File: src/rtl/instr_mem_bundle_if.sv
// Fetch-side bus of the instruction memory bundle: the fetch request, the
// program-load write port and the registered bundle returned to decode.
interface instr_mem_bundle_if #(
    parameter int ADDR_W      = 32,
    parameter int DATA_W      = 32,
    parameter int ISSUE_WIDTH = 2
) ();

    logic                          fetch_req;
    logic [ADDR_W-1:0]             fetch_addr;
    logic                          stall;
    logic                          flush;
    logic                          prog_we;
    logic [ADDR_W-1:0]             prog_addr;
    logic [DATA_W-1:0]             prog_data;
    logic                          bundle_valid;
    logic [ADDR_W-1:0]             bundle_pc;
    logic [ISSUE_WIDTH*DATA_W-1:0] bundle_instr;
    logic [ISSUE_WIDTH-1:0]        slot_valid;
    logic                          fetch_err;

    // Fetch unit / program loader side
    modport master (
        output fetch_req, fetch_addr, stall, flush,
        output prog_we, prog_addr, prog_data,
        input  bundle_valid, bundle_pc, bundle_instr, slot_valid, fetch_err
    );

    // Instruction memory side
    modport slave (
        input  fetch_req, fetch_addr, stall, flush,
        input  prog_we, prog_addr, prog_data,
        output bundle_valid, bundle_pc, bundle_instr, slot_valid, fetch_err
    );

endinterface

File: src/rtl/instr_mem_bundle.sv
// Registered instruction memory for the superscalar fetch stage. Each fetch
// returns ISSUE_WIDTH consecutive words one cycle later, with per-slot valid
// bits, misalignment/range error, stall hold, flush and a program-load port.
module instr_mem_bundle #(
    parameter int               DEPTH_WORDS = 64,
    parameter int               ISSUE_WIDTH = 2,
    parameter int               DATA_W      = 32,
    parameter int               ADDR_W      = 32,
    parameter logic [DATA_W-1:0] NOP_WORD   = 32'h00000000
) (
    input logic               clk,
    input logic               rst_n,
    instr_mem_bundle_if.slave bus
);

    localparam int MEM_AW = (DEPTH_WORDS > 1) ? $clog2(DEPTH_WORDS) : 1;
    localparam logic [ADDR_W-1:0] DEPTH_LIMIT = ADDR_W'(DEPTH_WORDS);

    // Preloaded with NOPs; reset never touches the array so loaded programs survive.
    logic [DATA_W-1:0] mem [DEPTH_WORDS] = '{default: NOP_WORD};

    logic [ADDR_W-1:0]             base_idx;
    logic [ADDR_W-1:0]             slot_idx;
    logic [ADDR_W-1:0]             prog_idx;
    logic                          misaligned;
    logic                          next_err;
    logic [ISSUE_WIDTH-1:0]        next_slot_valid;
    logic [ISSUE_WIDTH*DATA_W-1:0] next_instr;
    logic                          unused_prog_lsbs;

    // Word address of the load; the byte offset bits carry no meaning.
    assign prog_idx         = {2'b00, bus.prog_addr[ADDR_W-1:2]};
    assign unused_prog_lsbs = ^bus.prog_addr[1:0];

    // Program-load write; out-of-range words are dropped, stall/flush do not gate it.
    always_ff @(posedge clk) begin
        if (bus.prog_we && (prog_idx < DEPTH_LIMIT)) begin
            mem[prog_idx[MEM_AW-1:0]] <= bus.prog_data;
        end
    end

    // Build the candidate bundle from the current array contents (old data on a same-edge write).
    always_comb begin
        next_instr      = {ISSUE_WIDTH{NOP_WORD}};
        next_slot_valid = '0;
        slot_idx        = '0;
        misaligned      = (bus.fetch_addr[1:0] != 2'b00);
        base_idx        = {2'b00, bus.fetch_addr[ADDR_W-1:2]};
        next_err        = misaligned || (base_idx >= DEPTH_LIMIT);
        for (int k = 0; k < ISSUE_WIDTH; k++) begin
            slot_idx = base_idx + ADDR_W'(k);
            if (!misaligned && (slot_idx < DEPTH_LIMIT)) begin
                next_slot_valid[k]              = 1'b1;
                next_instr[k*DATA_W +: DATA_W]  = mem[slot_idx[MEM_AW-1:0]];
            end
        end
    end

    // Output register: flush beats stall, stall beats a new request.
    always_ff @(posedge clk or negedge rst_n) begin
        if (!rst_n) begin
            bus.bundle_valid <= 1'b0;
            bus.bundle_pc    <= '0;
            bus.bundle_instr <= {ISSUE_WIDTH{NOP_WORD}};
            bus.slot_valid   <= '0;
            bus.fetch_err    <= 1'b0;
        end else if (bus.flush) begin
            bus.bundle_valid <= 1'b0;
            bus.slot_valid   <= '0;
            bus.fetch_err    <= 1'b0;
        end else if (bus.stall) begin
            bus.bundle_valid <= bus.bundle_valid;
        end else if (bus.fetch_req) begin
            bus.bundle_valid <= 1'b1;
            bus.bundle_pc    <= bus.fetch_addr;
            bus.bundle_instr <= next_instr;
            bus.slot_valid   <= next_slot_valid;
            bus.fetch_err    <= next_err;
        end else begin
            bus.bundle_valid <= 1'b0;
            bus.slot_valid   <= '0;
            bus.fetch_err    <= 1'b0;
        end
    end

endmodule

File: src/flat_wrapper.sv
// flat-port wrapper written by rule: the top's interface ports become plain ports
module instr_mem_bundle_flat 
#(
    parameter int               DEPTH_WORDS = 64,
    parameter int               ISSUE_WIDTH = 2,
    parameter int               DATA_W      = 32,
    parameter int               ADDR_W      = 32,
    parameter logic [DATA_W-1:0] NOP_WORD   = 32'h00000000
)
  (clk, rst_n, bus_fetch_req, bus_fetch_addr, bus_stall, bus_flush, bus_prog_we, bus_prog_addr, bus_prog_data, bus_bundle_valid, bus_bundle_pc, bus_bundle_instr, bus_slot_valid, bus_fetch_err);
  instr_mem_bundle_if #(.ADDR_W(ADDR_W), .DATA_W(DATA_W), .ISSUE_WIDTH(ISSUE_WIDTH)) bus_i ();
  input logic clk;
  input logic rst_n;
  input wire logic [$bits(bus_i.fetch_req)-1:0] bus_fetch_req;
  input wire logic [$bits(bus_i.fetch_addr)-1:0] bus_fetch_addr;
  input wire logic [$bits(bus_i.stall)-1:0] bus_stall;
  input wire logic [$bits(bus_i.flush)-1:0] bus_flush;
  input wire logic [$bits(bus_i.prog_we)-1:0] bus_prog_we;
  input wire logic [$bits(bus_i.prog_addr)-1:0] bus_prog_addr;
  input wire logic [$bits(bus_i.prog_data)-1:0] bus_prog_data;
  output wire logic [$bits(bus_i.bundle_valid)-1:0] bus_bundle_valid;
  output wire logic [$bits(bus_i.bundle_pc)-1:0] bus_bundle_pc;
  output wire logic [$bits(bus_i.bundle_instr)-1:0] bus_bundle_instr;
  output wire logic [$bits(bus_i.slot_valid)-1:0] bus_slot_valid;
  output wire logic [$bits(bus_i.fetch_err)-1:0] bus_fetch_err;
  assign bus_i.fetch_req = bus_fetch_req;
  assign bus_i.fetch_addr = bus_fetch_addr;
  assign bus_i.stall = bus_stall;
  assign bus_i.flush = bus_flush;
  assign bus_i.prog_we = bus_prog_we;
  assign bus_i.prog_addr = bus_prog_addr;
  assign bus_i.prog_data = bus_prog_data;
  assign bus_bundle_valid = bus_i.bundle_valid;
  assign bus_bundle_pc = bus_i.bundle_pc;
  assign bus_bundle_instr = bus_i.bundle_instr;
  assign bus_slot_valid = bus_i.slot_valid;
  assign bus_fetch_err = bus_i.fetch_err;
  instr_mem_bundle #(.DEPTH_WORDS(DEPTH_WORDS), .ISSUE_WIDTH(ISSUE_WIDTH), .DATA_W(DATA_W), .ADDR_W(ADDR_W), .NOP_WORD(NOP_WORD)) u_core (.clk(clk), .rst_n(rst_n), .bus(bus_i));
endmodule
File: config.mk
export PLATFORM = ihp-sg13g2
export DESIGN_NAME = instr_mem_bundle_flat
export DESIGN_NICKNAME = d
export VERILOG_FILES = /design/src/rtl/instr_mem_bundle_if.sv /design/src/rtl/instr_mem_bundle.sv /design/src/flat_wrapper.sv
export SDC_FILE = /design/constraint.sdc
export NUM_CORES = 2
export LEC_CHECK = 0
export BUFFER_PORTS_ARGS = -buffer_cell sg13g2_buf_2
export CORE_MARGIN = 20
export CORE_UTILIZATION = 50
export DETAILED_ROUTE_END_ITERATION = 10
export GPL_TIMING_DRIVEN = 0
export PLACE_DENSITY = 0.8
export SLEW_MARGIN = 0
export SYNTH_ARGS = -nofsm -noshare
export SYNTH_HDL_FRONTEND = slang
export SYNTH_SLANG_ARGS = --single-unit
File: constraint.sdc
create_clock -name clk -period 3.6 [get_ports clk]
set_clock_uncertainty 0.1 [all_clocks]
set_input_delay 0.54 -clock clk [delete_from_list [all_inputs] [get_ports clk]]
set_output_delay 0.54 -clock clk [all_outputs]
set_load 0.1 [all_outputs]
==> out/qor.csv <==
metric;value;unit
top-area cell type share of the netlist area;49.52;%
post-route ant nets;0;
Comb power frac;9.5;%
largest area contributor in the netlist;dfrbpq_1;
Post-Syn Area per Cell;25.15;sq um
drt first-iter violations;23280;
Die H;691.9;microns
Min-Delay Path Class;in -> reg;
H-Tree Depth;6;
area post-placement;235100;sq um
R2R cell count;6;
most frequent cell after synthesis;mux2_1;
synthesis-to-layout area growth;19.24;%
first-pass GRT wire length;1319000;microns
most used flip-flop cell after synthesis;dfrbpq_1;
Metal3 Wirelength;406800;microns
CTS Root Cell;buf_16;
# port buffers;150;
CP max FO;8;
WL/cell;90.88;microns
CP startpoint kind;primary input;
Pwr Density;246.3;nW/um^2
Initial Util;50.47;%
failing checks;DRC, capacitance limit, fanout limit, setup timing;
final hold vios;0;
CTS tree;built;
io pins;202;
Cell variety after synth;38;
vias in the first global route;93780;
die width;691.9;microns
CP required;3.90;ns
reg2reg end;u_core.bus.bundle_instr[35]$_DFFE_PN0P_;
WL final;1087000;microns
crit path cell chain;buf_8, buf_8, buf_1, and2_1, buf_1, buf_2, buf_1, buf_2, buf_1, a22oi_1, a21oi_1, o21ai_1, a21oi_1, o21ai_1;
status;complete, but fails checks;
Synth Cell Area;212500;sq um
switch share;20.12;%
Pint;0.04985;W
worst-margin pin slew;1.371;ns
Worst path slowest cell;buf_1;
CTS clk-pin slew, worst paths;0.02;ns
Clock Power Share;38.5;%
dpl hpwl;876500;microns
Syn Inst Count;8451;
CP startpoint;bus_fetch_addr[4];
core region area;421000;sq um
worst hold path cell count;3;
Overall Global Routing Usage;27.88;%
Top delay family on crit path;buffers and inverters;
P_leak;12440;nW
drt pass-1 iters;11;
# Taps;0;
max incr delay on CP;0.73;ns
clock sink total;2148;
Final Instance Area;253400;sq um
Nets;11980;
most instantiated cells after synthesis;mux2_1 (2321), dfrbpq_1 (2148), mux4_1 (791);
Critical Path End;u_core.bus.bundle_instr[58]$_DFFE_PN0P_;
Routability Congestion;0.7908;
worst vdd rail ir drop;13.45;mV
crit path buf inv count;8;
sequential fraction of the synthesis area;49.52;%
uppermost layer routed;Metal5;
max-fanout violation count;13;
most frequent cell on the critical path;buf_1;
critical path data arrival time;4.53;ns
Max Fclk;236.4;MHz
Worst R2R Start;u_core.mem[15][3]$_DFFE_PP_;
# DRC;2;
share of post-route cells with drive strength above 1;11.99;%
postcts setup bufs;0;
yosys warns;1;
Reg2Reg Setup Slack;1.14;ns
Synth area leaders;dfrbpq_1 (50%), mux2_1 (20%), mux4_1 (14%);
Metal2 wire length;313700;microns
Setup CP Type;in -> reg;
Relative slew margins;45.31;%
antenna violations before repair;38;
Slew Viols, Final;0;
worst hold slack;0.1331;ns
Setup WS pre-CTS;-2.397;ns
via count;109300;
CP endpoint kind;flip-flop;
sequential share of power;52.0;%
CTS buffer count;350;
grt ovf;0;
DR vias/cell;9.137;
Worst path depth;14;
switching power total;0.01256;W
clock latency on the worst-skew pair;0.55;ns
maxcap violations;6;
Seq cells post-synth;2148;
full die area;478800;sq um
period utilization;117.5;%
FP Rows;171;
WL Metal4;241200;microns
largest net degree at the start of global routing;17;
Setup Viol. Count Final;56;
setup ws final;-0.6301;ns
Period minus WS final;4.230;ns
Max clock buf depth;4;
-- layout make-up --
| cell class | count | area [sq um] |
|---|---|---|
| multi-input cells | 5202 | 92260 |
| flip-flops and latches | 2148 | 105200 |
| fillers | 19450 | 167600 |
| diodes | 47 | 255.8 |
| clock buffers | 390 | 17670 |
| tie cells | 2048 | 14860 |
| plain buffers | 1059 | 14800 |
| repair buffers | 1027 | 8083 |
| clock inverters | 1 | 5.443 |
| inverters | 41 | 228.6 |
-- cell usage in the layout (no fill, tap or decap), types with 3 or more instances in the layout --
cell type  instances
buf_16           391
mux4_1           791
o21ai_1          252
or3_1              5
nand2_1          294
and4_1            12
tiehi           2048
nor2b_1          151
and2_1            75
nand3b_1           5
buf_8            304
nor3_1            75
buf_4            263
nor2_1            93
dfrbpq_1        2148
nand2_2           19
a21oi_1          294
xnor2_1            6
inv_1             39
buf_1           1080
a22oi_1          443
or2_1             19
nor4_2             3
and3_2             3
nor3_2             3
mux2_1          2321
nand4_1           53
nand2b_1          73
nor4_1            18
buf_2            436
a221oi_1          71
nand3_1           71
and3_1            10
a21o_1            36
inv_2              3
antennanp         47
-- per-stage QoR --
stage	total power, W	util (%)	instances	TNS (ns)
after detailed placement	0.03801	55.84	11520	-79.60
after global routing	0.06218	60.15	11930	-0.06062
after global placement	0.03726	54.32	10650	-0.07277
final	0.06242	60.18	11960	-18.57
after CTS	0.06118	60.12	11920	-0.02223
after floorplan	0.03517	-	10500	0
-- power groups by stage --
stage	registers, W	clock network, W	logic (W)
final	0.0324	0.0241	0.00593
after global routing	0.0324	0.0243	0.00540
after CTS	0.0324	0.0234	0.00531
after detailed placement	0.0327	0	0.00531
after global placement	0.0327	0	0.00456
after floorplan	0.0329	0	0.00225
-- worst reg2reg max path, delay by kind of cell (launching register included) --
family,cells,stage delay (ns)
muxes,1,0.12
AOI/OAI and AO/OA,5,1.90
DFF,1,0.21
-- logic make-up (layout without fill, tap and decap cells) --
| group | Yosys count | in the layout | share of synthesized area (%) |
|---|---|---|---|
| buffers and inverters | 1100 | 2518 | 7.072 |
| and+or+nand+nor | 986 | 986 | 4.057 |
| xor gates and xnor gates | 6 | 6 | 0.04099 |
| AOI/OAI and AO/OA | 1098 | 1098 | 5.302 |
| DFF | 2148 | 2148 | 49.52 |
| other | 1 | 2095 | 0.003416 |
| muxes | 3112 | 3112 | 34.00 |
-- how the worst min path moves through the flow --
stage | slack (ns) | end | start
finish | 0.13 | u_core.bus.bundle_valid$_DFFE_PN0P_ | bus_fetch_req
global route | 0.005 | u_core.bus.bundle_pc[0]$_DFFE_PN0P_ | bus_fetch_addr[0]
CTS | 0.002 | u_core.bus.bundle_valid$_DFFE_PN0P_ | bus_fetch_req
detailed placement | 0.18 | u_core.bus.bundle_instr[15]$_DFFE_PN0P_ | u_core.bus.bundle_instr[15]$_DFFE_PN0P_
global placement | 0.17 | u_core.bus.fetch_err$_DFFE_PN0P_ | u_core.bus.fetch_err$_DFFE_PN0P_
floorplan | 0.20 | u_core.mem[17][11]$_DFFE_PP_ | u_core.mem[17][11]$_DFFE_PP_
-- sequential cells by signal, summed over array words and instances (netlist names) --
register / cells
u_core.bus.slot_valid: 2
u_core.mem: 2048
u_core.bus.bundle_valid: 1
u_core.bus.fetch_err: 1
u_core.bus.bundle_pc: 32
u_core.bus.bundle_instr: 64
-- routing by layer --
metal,global-route usage (%),vias up
Metal2,45.31,50150
Metal4,17.89,5387
Metal3,40.25,14510
Metal1,-,39260
Metal5,9.250,-
-- repair_timing --
action | CTS | global route
resized for setup | 133 | 15
cloned | 0 | 0
pin swaps | 6 | 3
endpoints found under the hold margin | 2 | 0
setup endpoints to repair | 48 | 16
hold buffers | 2 | 0
Note: power is estimated with default switching activity, not from simulation.
